File: src/rtl/cmd_cfg_mc.sv
// cmd_cfg_mc: opcode decoder and configuration registers for the flight
// controller, with link watchdog, NACK, thrust clip and calibration abort.
module cmd_cfg_mc #(
  parameter int NUM_CH  = 3,
  parameter int DATA_W  = 16,
  parameter int THRST_W = 9,
  parameter int TMR_W   = 26,
  parameter int WDOG_W  = 28
) (
  input  logic                     clk,
  input  logic                     rst,
  input  logic                     cmd_rdy,
  input  logic [7:0]               cmd,
  input  logic [DATA_W-1:0]        data,
  input  logic [7:0]               batt,
  input  logic                     cnv_cmplt,
  input  logic                     cal_done,
  output logic [NUM_CH*DATA_W-1:0] setpt,
  output logic [THRST_W-1:0]       thrst,
  output logic                     motors_off,
  output logic [7:0]               resp,
  output logic                     send_resp,
  output logic                     clr_cmd_rdy,
  output logic                     strt_cnv,
  output logic                     strt_cal,
  output logic                     inertial_cal,
  output logic                     wdog_trip
);
  localparam logic [7:0] ACK_B  = 8'hA5;
  localparam logic [7:0] NACK_B = 8'hEE;
  localparam logic [5:0] NCH    = 6'(NUM_CH);
  localparam logic [DATA_W-1:0] THR_MAX =
    {DATA_W{1'b1}} >> (DATA_W - THRST_W);

  typedef enum logic [2:0] {
    IDLE, BATT, ACK, RAMP, CAL
  } state_t;

  state_t state, state_nxt;

  logic [TMR_W-1:0]  tmr;
  logic [WDOG_W-1:0] wdog;
  logic              wdog_full;
  logic              wdog_flag;
  logic              cal_valid;

  logic       is_batt, is_thr, is_cal;
  logic       is_emer, is_off, is_stat;
  logic       is_ch, ch_ok;
  logic [4:0] ch;

  logic       accept, abort, ld_resp;
  logic       do_emer, do_off;
  logic [7:0] resp_nxt;

  always_comb begin
    is_batt = cmd == 8'h01;
    is_thr  = cmd == 8'h05;
    is_cal  = cmd == 8'h06;
    is_emer = cmd == 8'h07;
    is_off  = cmd == 8'h08;
    is_stat = cmd == 8'h09;
    is_ch   = (cmd >= 8'h02 && cmd <= 8'h04)
            || cmd[7:5] == 3'b001;
    ch      = cmd[5] ? cmd[4:0] : cmd[4:0] - 5'd2;
    ch_ok   = is_ch && ({1'b0, ch} < NCH);
  end

  assign wdog_full = &wdog;

  always_comb begin
    state_nxt    = state;
    send_resp    = 1'b0;
    clr_cmd_rdy  = 1'b0;
    strt_cnv     = 1'b0;
    strt_cal     = 1'b0;
    inertial_cal = 1'b0;
    wdog_trip    = 1'b0;
    accept       = 1'b0;
    abort        = 1'b0;
    ld_resp      = 1'b0;
    resp_nxt     = ACK_B;
    unique case (state)
      IDLE: begin
        if (cmd_rdy) begin
          accept = 1'b1;
          unique case (1'b1)
            is_batt: begin
              strt_cnv  = 1'b1;
              state_nxt = BATT;
            end
            is_cal: begin
              clr_cmd_rdy = 1'b1;
              state_nxt   = RAMP;
            end
            default: begin
              ld_resp   = 1'b1;
              state_nxt = ACK;
              if (is_stat)
                resp_nxt = {wdog_flag, motors_off,
                            cal_valid, 5'b0};
              else if (!(ch_ok || is_thr || is_emer || is_off))
                resp_nxt = NACK_B;
            end
          endcase
        end else if (!motors_off && wdog_full) begin
          wdog_trip = 1'b1;
        end
      end
      BATT: begin
        if (cnv_cmplt) begin
          ld_resp   = 1'b1;
          resp_nxt  = batt;
          state_nxt = ACK;
        end
      end
      ACK: begin
        send_resp   = 1'b1;
        clr_cmd_rdy = 1'b1;
        state_nxt   = IDLE;
      end
      RAMP: begin
        abort = cmd_rdy && (is_emer || is_off);
        if (abort) begin
          ld_resp   = 1'b1;
          state_nxt = ACK;
        end else if (&tmr) begin
          strt_cal  = 1'b1;
          state_nxt = CAL;
        end
      end
      CAL: begin
        inertial_cal = 1'b1;
        abort = cmd_rdy && (is_emer || is_off);
        if (abort || cal_done) begin
          ld_resp   = 1'b1;
          state_nxt = ACK;
        end
      end
      default: state_nxt = IDLE;
    endcase
  end

  assign do_emer = wdog_trip || ((accept || abort) && is_emer);
  assign do_off  = (accept || abort) && is_off;

  always_ff @(posedge clk) begin
    if (rst) state <= IDLE;
    else     state <= state_nxt;
  end

  // Watchdog only runs while idle with motors live; anything else parks it.
  always_ff @(posedge clk) begin
    if (rst) begin
      tmr  <= '0;
      wdog <= '0;
    end else begin
      tmr  <= (state == RAMP) ? tmr + 1'b1 : '0;
      wdog <= (state == IDLE && !motors_off && !cmd_rdy
               && !wdog_full) ? wdog + 1'b1 : '0;
    end
  end

  always_ff @(posedge clk) begin
    if (rst) begin
      setpt      <= '0;
      thrst      <= '0;
      motors_off <= 1'b1;
      resp       <= ACK_B;
      wdog_flag  <= 1'b0;
      cal_valid  <= 1'b0;
    end else begin
      if (ld_resp) resp <= resp_nxt;
      if (do_emer) begin
        setpt <= '0;
        thrst <= '0;
      end else begin
        if (accept && ch_ok) begin
          for (int k = 0; k < NUM_CH; k++)
            if (ch == 5'(k))
              setpt[k*DATA_W +: DATA_W] <= data;
        end
        if (accept && is_thr)
          thrst <= (data > THR_MAX) ? '1 : data[THRST_W-1:0];
      end
      if (do_off)
        motors_off <= 1'b1;
      else if (accept && is_cal)
        motors_off <= 1'b0;
      if (accept && is_cal)
        cal_valid <= 1'b0;
      else if (state == CAL && cal_done)
        cal_valid <= 1'b1;
      if (accept)
        wdog_flag <= 1'b0;
      else if (wdog_trip)
        wdog_flag <= 1'b1;
    end
  end

endmodule

File: config.mk
export PLATFORM = asap7
export DESIGN_NAME = cmd_cfg_mc
export DESIGN_NICKNAME = d
export VERILOG_FILES = /design/src/rtl/cmd_cfg_mc.sv
export SDC_FILE = /design/constraint.sdc
export NUM_CORES = 1
export LEC_CHECK = 0
export BUFFER_PORTS_ARGS = -buffer_cell BUFx2_ASAP7_75t_R
export CAP_MARGIN = 10
export CORE_MARGIN = 2
export CORE_UTILIZATION = 45
export CORNER = BC
export DETAILED_ROUTE_END_ITERATION = 7
export GPL_TIMING_DRIVEN = 0
export PLACE_DENSITY_LB_ADDON = 0.12
export RECOVER_POWER = 25
export SETUP_SLACK_MARGIN = 2.0
export SLEW_MARGIN = 25
export SYNTH_ARGS = -nofsm -noshare
export SYNTH_HDL_FRONTEND = slang
export SYNTH_SLANG_ARGS = --single-unit
export TNS_END_PERCENT = 10
File: constraint.sdc
# times in ps, capacitances in fF
create_clock -name clk -period 320 [get_ports clk]
set_input_delay 32 -clock clk [delete_from_list [all_inputs] [get_ports clk]]
set_output_delay 32 -clock clk [all_outputs]
set_load 2 [all_outputs]
# == After elaboration in Yosys (flattened, before gate mapping) ==
# Cells that the tools add are included.
# word_totals
ram_bits,0
rom_bits,0
n_memories,0
input_bits,37
out_inout_bits,72
latchBits,0
word_cells,115
regBits,125
# classes
n_lt_le_gt_ge,4
bitwise_logic,2
addsub,3
n_eq_ne,17
n_mul,0
n_mux,38
reduce_logical,40
shifts,0
div,0
# op_table
operator,count
$mux W8,4
$add A28 B1 Y28 const B,1
$reduce_and A28 Y1,1
$add A26 B1 Y26 const B,1
$reduce_and A26 Y1,1
$eq A8 B3 Y1 const B,3
$mux W1,21
$eq A8 B4 Y1 const B,2
$gt A16 B9 Y1 const B,1
$pmux W8 S2,1
$reduce_or A2 Y1,8
$mux W3,5
$logic_and A1 B1 Y1,13
$pmux W3 S4,1
$mux W9,1
$eq A8 B1 Y1 const B,1
$ge A8 B2 Y1 const B,1
$le A8 B3 Y1 const B,1
$logic_or A1 B1 Y1,8
$mux W7,1
$eq A3 B1 Y1 const B,2
$eq A3 B2 Y1 const B,2
$ne A2 B2 Y1 const B,3
$reduce_and A2 Y1,3
other kinds (15),18

# == Longest topological paths before layout ==
# Gate-level depths: netlist of run 1.
# logic_depth
ltp_word,12
depth_mapped,10
depth_no_buf,6

# == Least setup slack after synthesis of run 1 ==
# OpenSTA, ideal clock, no wires.
# synth_path
path_kind,register to register
start,reg wdog[0]
end,reg setpt[0]
setup_ps,10.1
path_slack_ps,23.1
arrival_ps,286.8
path_stages_with_launch,9
cell_sequence,DFFHQNx1 > OR5x2 > OR4x2 > OR4x2 > OR4x1 > OA211x2 > BUFx6f > BUFx6f > OA211x2
# synth_between
elab_chain_cells,7
# synth_rtl
element,line_no,rtl
from (decl),42,logic [WDOG_W-1:0] wdog;
from (signal assigned),159,wdog <= (state == IDLE && !motors_off && !cmd_rdy
$reduce_and A28 Y1,69,assign wdog_full = &wdog;
$logic_and A1 B1 Y1,106,end else if (!motors_off && wdog_full) begin
$mux W1,106,
$mux W1,85,if (cmd_rdy) begin
$mux W1,83,unique case (state)
$logic_or A1 B1 Y1,144,assign do_emer = wdog_trip || ((accept || abort) && is_emer);
$reduce_or A2 Y1 (no source line),-,
"to (signal, indexed assignment)",181,setpt[k*DATA_W +: DATA_W] <= data;
to (decl),18,"output logic [NUM_CH*DATA_W-1:0] setpt,"
# Every way passes these cells.
# A chain may end at the register's enable or synchronous reset.

# == Final worst setup path of run 1 ==
# layout_path
start,reg wdog[0]
end,out wdog_trip
# layout_between
elab_chain_cells,5
# layout_rtl
element,line_no,rtl
$reduce_and A28 Y1,69,
$logic_and A1 B1 Y1,106,
$mux W1,106,
$mux W1,85,
$mux W1,83,
to (decl),27,output logic wdog_trip
# Every way passes these cells.

==> impl_metrics.tcl, run 1 <==
set metrics [dict create \
    clock-sinks 125 \
    clock_skew_ps 7.234 \
    clkTransAtPathRegs_ps 14 \
    setup.worst_path.class "flip-flop to output port" \
    drtAntennaViolNets 0 \
    num_rows 49 \
    timing.final.crit_share_pct 96.79 \
    crit_slowest_cell "DFFHQNx2" \
    p_leak_nw 68.77 \
    hold_path.class "input port to flip-flop" \
    required_ps 288 \
    status "completed" \
    ff2ff_path_depth 8 \
    hold_end "setpt[34]" \
    clock_latency_ps 65 \
    drt-wirelength-per-cell_um 2.096 \
    crit_family "simple AND/OR/NAND/NOR gates" \
    critPathBufInv 2 \
    h-tree-depth 4 \
    core_area_um2 177.2 \
    vias_per_cell 6.819 \
    clock.fmax_mhz 3229 \
    grt_max_degree 17 \
    area_growth_pct 25.29 \
    cts_buffer_depth 2 \
    final_layout_size_suffix_gt1_share_pct 43.55 \
    path_common_cell "OR4x2" \
    synth_seq_cells 125 \
    grt_setup_unrepaired "yes" \
    holdCritStartpoint "data[2]" \
    post-route-util_pct 57.93 \
    synth_area_um2 81.93 \
    grt_pass1_vias 5710 \
    cts_buffers 17 \
    synth_cell_type_count 34 \
    die_w_um 17.49 \
    fin_nets 823 \
    setup_viol 0 \
    grt_use_total_pct 7.429 \
    worstPathCellList "OR5x2, OR4x2, OR4x2, OR4x1, INVx1, BUFx2" \
    cts_tree "built" \
    grt_pass1_wl_um 2904 \
    syn_area_per_cell_um2 0.1317 \
    seq_area_frac_synth_pct 44.49 \
    r2r_end "setpt[19]" \
    tightest_slew_ps 53.67 \
    ff2ff_setup_slack_ps 32 \
    layout_commonest_cell "BUFx2" \
    ir_drop_v 0.005070 \
    critPathLaunchType "flip-flop" \
    diodes 0 \
    start_util_pct 46.24 \
    drt_iter0_drc 221 \
    synth_warnings 1 \
    first_pass_iters 4 \
    slew_violations 0 \
    path_max_fanout 3 \
    whs_path_depth 3 \
    p_per_area_nw_per_um2 14760 \
    slew_headroom_pct 83.23 \
    place.gp.congestion 0.5511 \
    final_cell_mix "BUFx2, DFFHQNx1, INVx1" \
    cp_slowest_stage_delay_ps 45 \
    hold_violations 0 \
    io_pins 109 \
    drc 0 \
    cts_root_buffer "BUFx4" \
    hpwlAfterDp_um 1403 \
    synthCells 622 \
    cap_viol_max_count 0 \
    vias 6117 \
    die_y_um 17.49 \
    finalCriticalPeriod_ps 309.7 \
    io_buffers 104 \
    overflow 0 \
    totalWireLength_um 1880 \
    dieArea_um2 306.0 \
    syn_nets 659 \
    reg2reg_from "wdog[0]" \
    cp.arrival_ps 278 \
    end_kind "output port" \
    fin_tns_setup_ps 0 \
]
-- Yosys cell counts --
cell / number / area share [%]
OAI22x1: 1 / 0.18
AND5x1: 4 / 0.57
AND4x1: 2 / 0.25
OR3x4: 4 / 0.64
AO21x1: 7 / 0.75
AOI22x1: 3 / 0.53
OR2x2: 14 / 1.5
OR4x2: 3 / 0.43
OA222x2: 1 / 0.21
AO32x1: 2 / 0.28
OA211x2: 67 / 9.5
NAND2x1: 79 / 8.4
AND3x1: 43 / 4.6
AOI221x1: 1 / 0.25
INVx1: 89 / 4.8
OR3x1: 35 / 3.7
AO222x2: 3 / 0.64
AOI211x1: 3 / 0.64
OA21x2: 6 / 0.75
OR5x1: 9 / 1.3
OR4x1: 21 / 2.6
NOR2x1: 11 / 1.2
AND2x2: 19 / 2.0
OAI21x1: 15 / 2.1
OR5x2: 1 / 0.16
AO211x2: 1 / 0.28
XNOR2x2: 3 / 0.59
NAND3x1: 2 / 0.39
AOI21x1: 2 / 0.28
XOR2x2: 11 / 2.2
OR2x4: 5 / 0.71
BUFx2: 26 / 2.3
DFFHQNx1: 125 / 44
BUFx6f: 4 / 0.71
-- cell families (layout without fill, tap and decap cells) --
family,Yosys count,count (layout),share of synthesized area (%)
buffers and inverters,119,296,7.777
AO/OA/AOI/OAI,112,112,16.48
XOR/XNOR,14,14,2.741
flip-flops,125,125,44.49
AND/OR/NAND/NOR,252,252,28.51
-- through the flow --
step	area [um^2]	power [mW]	instances	hold WS (ps)	setup WS, ps
5_1_grt	102.6	1.544	897	0.02985	1.406
3_5_place_dp	92.36	0.6728	824	39.89	3.109
2_1_floorplan	81.93	0.6499	622	37.21	23.11
4_1_cts	101.5	1.521	883	2.077	0.4776
3_3_place_gp	92.36	0.6723	824	40.51	5.046
6_report	102.6	1.515	897	3.398	10.26
-- power by group --
part	total, mW	internal (mW)	switching, mW	leakage, nW
clock	0.854	0.565	0.289	6.64
combinational	0.0668	0.0311	0.0356	41.6
sequential	0.595	0.593	0.00142	20.5
-- worst max-delay path by stage --
stage / cells past startpoint / slack, ps / to / start
detailed placement: 8 / 3 / setpt[17] / wdog[0]
finish: 6 / 10 / wdog_trip / wdog[0]
CTS: 8 / 0.5 / strt_cal / tmr[0]
floorplan: 8 / 23 / setpt[0] / wdog[0]
global placement: 8 / 5 / setpt[17] / wdog[0]
global route: 6 / 1 / wdog_trip / wdog[0]
-- metal layers --
layer	vias to the layer above	global-route usage, %	share of wire, %	wire length [um]
M1	2469	-	-	-
M2	3258	16.11	40	749
M3	336	13.56	45	841
M4	54	4.769	13	236
M5	0	2.091	2.8	52
M6	0	0	0	0
M7	-	0	0	0
-- worst register-to-register path: stages, from the launching register on --
cell and delay [ps]:
DFFHQNx2 45, OR5x2 42, OR4x2 34, OR4x2 34, OR4x1 29, OA211x2 33
BUFx6f 18, BUFx6f 17, OA211x2 30
-- sequential cells by signal (all words and copies together) (netlist names) --
register / count
resp: 8
state: 3
wdog_flag: 1
cal_valid: 1
thrst: 9
wdog: 28
setpt: 48
tmr: 26
motors_off: 1
-- cell type report --
type / count / area (um^2)
buffer: 30 / 2.493
clock buffer: 24 / 6.022
clock inverter: 8 / 1.064
fill: 931 / 74.53
inverter: 89 / 3.893
multi-input combinational: 378 / 39.12
sequential: 125 / 36.48
tap: 98 / 2.858
timing repair buffer: 145 / 10.72
-- what timing repair did --
action,in CTS,in global routing
setup buffers,3,8
pin swaps,3,2
setup endpoints to repair,2,2
gates resized for setup,1,3
hold endpoints to repair,52,14
hold buffers,24,6
(Power assumes the default switching activity.)
==> run 2: changes to the inputs <==
--- a/config.mk
+++ b/config.mk
@@ -8,8 +8,9 @@
 export BUFFER_PORTS_ARGS = -buffer_cell BUFx2_ASAP7_75t_R
 export CAP_MARGIN = 10
 export CORE_MARGIN = 2
-export CORE_UTILIZATION = 45
+export CORE_UTILIZATION = 35
 export CORNER = BC
+export CTS_BUF_LIST = BUFx4_ASAP7_75t_R BUFx8_ASAP7_75t_R
 export DETAILED_ROUTE_END_ITERATION = 7
 export GPL_TIMING_DRIVEN = 0
 export PLACE_DENSITY_LB_ADDON = 0.12
==> run 2 against run 1 <==
Net effect:
- clock power decreased by 34%
- cell area decreased by 1.8%
- critical path depth unchanged
- first-iteration DRC count decreased by 52%
- non-clock buffer count decreased by 5
- sequential share of layout area increased by 0.65 points
- critical path type unchanged
- largest cell class unchanged
- largest power group is now sequential cells
==> impl_metrics.tcl, run 2 (synthesis results as in run 1) <==
set metrics [dict create \
    power_switching_uw 329.9 \
    slew_headroom_pct 83.43 \
    grt_use_total_pct 6.213 \
    seq_power_share_pct 48.5 \
    holdCritStartpoint "batt[0]" \
    hold_end "resp[0]" \
    grt_max_degree 17 \
    reg.largest.list "setpt: 48 flops, wdog: 28 flops, tmr: 26 flops" \
    dp_slack_ps 0.7785 \
    die_w_um 19.30 \
    io_pins 109 \
    drt-wirelength-per-cell_um 2.131 \
    grt_setup_unrepaired "yes" \
    cts_root_buffer "BUFx4" \
    post_layout_nonfiller_instances 906 \
    cp.arrival_ps 275 \
    p_per_area_nw_per_um2 12150 \
    totalPowerFinal_mw 1.224 \
    top_register "setpt" \
    hold_violations 0 \
    hold_path.class "input port to flip-flop" \
    totalWireLength_um 1931 \
    status "completed" \
    clock_skew_ps 4.266 \
    area_growth_pct 22.98 \
    cts_buffers 17 \
    die_y_um 19.30 \
    fin_nets 818 \
    first_pass_iters 4 \
    required_ps 288 \
    switching_share_pct 26.94 \
    clock.fmax_mhz 3253 \
    diodes 0 \
    clkTransAtPathRegs_ps 13 \
    final_cell_mix "BUFx2, DFFHQNx1, INVx1" \
    hpwlAfterDp_um 1464 \
    r2r_end "setpt[16]" \
    cts_buffer_depth 2 \
    cap_viol_max_count 0 \
    h-tree-depth 4 \
    p_int_uw 894.5 \
    whs_path_depth 4 \
    critPathLaunchType "flip-flop" \
    drt_iter0_drc 107 \
    dp_cells 838 \
    setup_slack_ps 12.56 \
    end_kind "output port" \
    tightest_slew_ps 53.03 \
    grt_pass1_wl_um 2962 \
    grt_pass1_vias 5752 \
    setup.worst_path.class "flip-flop to output port" \
    final_layout_size_suffix_gt1_share_pct 43.07 \
    comb_power_share_pct 5.3 \
    num_rows 56 \
    fin_tns_setup_ps 0 \
    clkPwrFrac_pct 46.2 \
    vias_per_cell 6.699 \
    cts_tree "built" \
    io_buffers 104 \
    drtAntennaViolNets 0 \
    ir_drop_v 0.003518 \
    layout_commonest_cell "BUFx2" \
    place.gp.congestion 0.5501 \
    p_leak_nw 65.94 \
    timing.final.crit_share_pct 96.07 \
    drc 0 \
    ff2ff_path_depth 8 \
    reg2reg_from "wdog[4]" \
    slew_violations 0 \
    path_max_fanout 6 \
    overflow 0 \
    vias 6069 \
    start_util_pct 35.58 \
    place_area_um2 92.77 \
    finalCriticalPeriod_ps 307.4 \
    dieArea_um2 372.5 \
    core_area_um2 230.2 \
    fin_area_um2 100.7 \
    largest_reg_flops 48 \
    ff2ff_setup_slack_ps 30 \
    clock-sinks 125 \
    setup_viol 0 \
    clock_latency_ps 59 \
]
[run 2: cell count changes in the layout (fill, tap and decap cells not counted), moves of 2 or more]
cell    change
INVx4       +2
BUFx2       -7
INVx5       +4
INVx6       -2
BUFx3       +2
BUFx10     -16
BUFx8      +16
BUFx12      -2
BUFx24      -5
[run 2: final cells by class]
cell class | count | area, um^2
flip-flops and latches | 125 | 36.46
clock buffers | 17 | 2.901
plain buffers | 30 | 2.479
inverters | 89 | 3.893
multi-input cells | 378 | 39.12
repair buffers | 140 | 10.40
well taps | 112 | 3.266
fillers | 1191 | 129.5
clock inverters | 15 | 2.231
[run 2: critical path, stage by stage, from the launching register on]
cell and delay (ps):
DFFHQNx1 38, OR5x2 45, OR4x2 40, OR4x2 35
OR4x1 29, INVx1 11, BUFx2 17
[run 2: power groups by stage]
| stage | clock network (mW) | registers [mW] | logic, mW |
|---|---|---|---|
| final | 0.566 | 0.594 | 0.0648 |
| after global routing | 0.591 | 0.593 | 0.0683 |
| after CTS | 0.572 | 0.594 | 0.0652 |
| after detailed placement | 0 | 0.613 | 0.0596 |
| after global placement | 0 | 0.613 | 0.0594 |
| after floorplan | 0 | 0.613 | 0.0367 |
[run 2: worst max-delay path by stage]
stage	from	to	cells after the start
after floorplan	wdog[0]	setpt[0]	8
after global placement	wdog[0]	setpt[17]	8
after global routing	wdog[4]	wdog_trip	6
final	wdog[4]	wdog_trip	6
after detailed placement	wdog[0]	setpt[17]	8
after CTS	wdog[0]	wdog_trip	6
[run 2: repair_timing]
action / CTS / global route
setup endpoints to repair: 1 / 2
hold buffers: 22 / 0
pin swaps: 3 / 3
endpoints found under the hold margin: 52 / 0
gates resized for setup: 0 / 2
setup buffers: 5 / 9
[run 2: routing by layer]
| metal | part of all wire, % | routed length, um | GRT usage, % |
|---|---|---|---|
| M7 | 0 | 0 | 0 |
| M4 | 12 | 233 | 4.305 |
| M2 | 41 | 794 | 13.55 |
| M3 | 44 | 841 | 11.03 |
| M6 | 0 | 0 | 0 |
| M5 | 3.2 | 61 | 1.833 |
[run 2: through the flow]
stage | hold WS [ps] | utilization [%]
after detailed placement | 40.17 | 40.29
after CTS | 2.238 | 43.41
after floorplan | 37.21 | -
after global routing | 1.387 | 43.76
after global placement | 40.67 | 40.29
final | 4.766 | 43.76
==> run 3: changes to the inputs <==
--- a/config.mk
+++ b/config.mk
@@ -10,7 +10,6 @@
 export CORE_MARGIN = 2
 export CORE_UTILIZATION = 35
 export CORNER = BC
-export CTS_BUF_LIST = BUFx4_ASAP7_75t_R BUFx8_ASAP7_75t_R
 export DETAILED_ROUTE_END_ITERATION = 7
 export GPL_TIMING_DRIVEN = 0
 export PLACE_DENSITY_LB_ADDON = 0.12
==> run 3 against run 2 <==
Net effect:
- register-to-register slack about the same
- combinational power grew 3.7%
- maximum frequency down 0.31%
- total power grew 13%
- non-clock buffer count rose by 8
- sequential power hardly changed
- critical path type unchanged
- flip-flop and latch count unchanged
- cell area up 1.7%
- core utilization rose by 0.75 points
- critical endpoint unchanged
- count of clock-buffer cells in the layout is 2 higher
- die area did not move
==> impl_metrics.tcl, run 3 (synthesis results as in run 1) <==
set metrics [dict create \
    clkTransAtPathRegs_ps 13 \
    post_layout_nonfiller_instances 914 \
    num_rows 56 \
    final_cell_mix "BUFx2, DFFHQNx1, INVx1" \
    setup_viol 0 \
    io_buffers 104 \
    vias_per_cell 6.666 \
    layout_commonest_cell "BUFx2" \
    overflow 0 \
    drt_iter0_drc 97 \
    comb_power_share_pct 4.9 \
    hold_path.class "input port to flip-flop" \
    fin_area_um2 102.5 \
    grt_max_degree 17 \
    switching_share_pct 24.79 \
    grt_setup_unrepaired "yes" \
    drtAntennaViolNets 0 \
    critPathLaunchType "flip-flop" \
    tightest_slew_ps 52.27 \
    io_pins 109 \
    place_area_um2 92.77 \
    clock_latency_ps 66 \
    path_common_cell "OR4x2" \
    cp_slowest_stage_delay_ps 42 \
    reg.largest.list "setpt: 48 flops, wdog: 28 flops, tmr: 26 flops" \
    totalPowerFinal_mw 1.380 \
    dp_cells 838 \
    area_growth_pct 25.09 \
    required_ps 288 \
    final_layout_size_suffix_gt1_share_pct 43.64 \
    clock-sinks 125 \
    slew_violations 0 \
    cp.arrival_ps 276 \
    dieArea_um2 372.5 \
    clkPwrFrac_pct 52.1 \
    path_max_fanout 6 \
    p_per_area_nw_per_um2 13470 \
    crit_slowest_cell "OR5x2" \
    h-tree-depth 4 \
    ff2ff_setup_slack_ps 31 \
    drt-wirelength-per-cell_um 2.117 \
    start_util_pct 35.58 \
    setup.worst_path.class "flip-flop to output port" \
    cts_buffer_depth 2 \
    power_switching_uw 342.1 \
    fin_nets 826 \
    largest_reg_flops 48 \
    top_register "setpt" \
    cts_root_buffer "BUFx4" \
    core_area_um2 230.2 \
    timing.final.crit_share_pct 96.37 \
    grt_pass1_wl_um 2972 \
    finalCriticalPeriod_ps 308.4 \
    hold_violations 0 \
    p_int_mw 1.038 \
    fin_tns_setup_ps 0 \
    cts_buffers 17 \
    cts_tree "built" \
    grt_use_total_pct 6.242 \
    cap_viol_max_count 0 \
    critPathBufInv 2 \
    end_kind "output port" \
    status "completed" \
    crit_family "simple AND/OR/NAND/NOR gates" \
    register_area_um2 36.46 \
    die_w_um 19.30 \
    multi_input_area_um2 39.12 \
    p_leak_nw 67.60 \
    clock.fmax_mhz 3243 \
    vias 6093 \
    hpwlAfterDp_um 1464 \
    fillers 1181 \
    diodes 0 \
    ir_drop_v 0.004062 \
    slew_headroom_pct 83.66 \
    first_pass_iters 3 \
    seq_power_share_pct 43.1 \
    worstPathCellList "OR5x2, OR4x2, OR4x2, OR4x1, INVx1, BUFx3" \
    totalWireLength_um 1935 \
    grt_pass1_vias 5755 \
    clock_skew_ps 7.119 \
    place.gp.congestion 0.5501 \
    drc 0 \
    die_y_um 19.30 \
]
[run 3: cell count changes in the layout (fill, tap and decap cells not counted)]
cell and delta:
BUFx10 +16, BUFx8 -16, BUFx3 -1, BUFx24 +2, INVx4 -2, BUFx2 +9
[run 3: tightest hold or removal path, delay by kind of cell]
family	cells	cell delay [ps]
and+or+nand+nor	1	18
AOI/OAI and AO/OA	1	7
buffers and inverters	2	22
[run 3: path summary, 6_finish.rpt]
check                           startpoint          to  depth (start not counted)
worst max-delay path               wdog[0]   wdog_trip                          6
worst min-delay path                cmd[3]  motors_off                          4
worst max register to register     wdog[0]   setpt[18]                          8
worst min register to register      tmr[4]      tmr[4]                          2
[run 3: timing repair]
action | in CTS | in global routing
pin swaps | 3 | 3
setup buffers | 6 | 6
gates cloned | 0 | 0
resized for setup | 0 | 3
endpoints found under the hold margin | 53 | 11
hold buffers | 25 | 7
endpoints found under the setup margin | 2 | 2
[run 3: final cells by class]
class	instances	area share, %
multi-input cells	378	38.17
repair buffers	148	10.70
plain buffers	30	2.419
flip-flops and latches	125	35.58
inverters	89	3.799
clock buffers	19	4.140
well taps	112	3.187
clock inverters	13	2.006
[run 3: power groups by stage]
stage	registers (mW)	clock network [mW]	logic (mW)
2_1_floorplan	0.613	0	0.0367
3_3_place_gp	0.613	0	0.0594
3_5_place_dp	0.613	0	0.0596
4_1_cts	0.595	0.724	0.0657
5_1_grt	0.594	0.745	0.0710
6_report	0.594	0.718	0.0672
[run 3: metrics by stage]
step                setup slack (ps)  hold slack, ps  utilization, %
floorplan                      23.11           37.21               -
global route                  0.7881          0.1750           44.51
CTS                            1.597           1.703           44.05
global placement               2.510           40.67           40.29
detailed placement            0.7785           40.17           40.29
finish                         11.60           2.455           44.51
[run 3: routing by layer]
| metal | vias to the layer above | routed length (um) | track usage (%) |
|---|---|---|---|
| M7 | - | 0 | 0 |
| M6 | 0 | 0 | 0 |
| M5 | 0 | 63 | 1.898 |
| M4 | 59 | 234 | 4.294 |
| M3 | 314 | 843 | 11.08 |
| M2 | 3245 | 793 | 13.60 |
| M1 | 2475 | - | - |
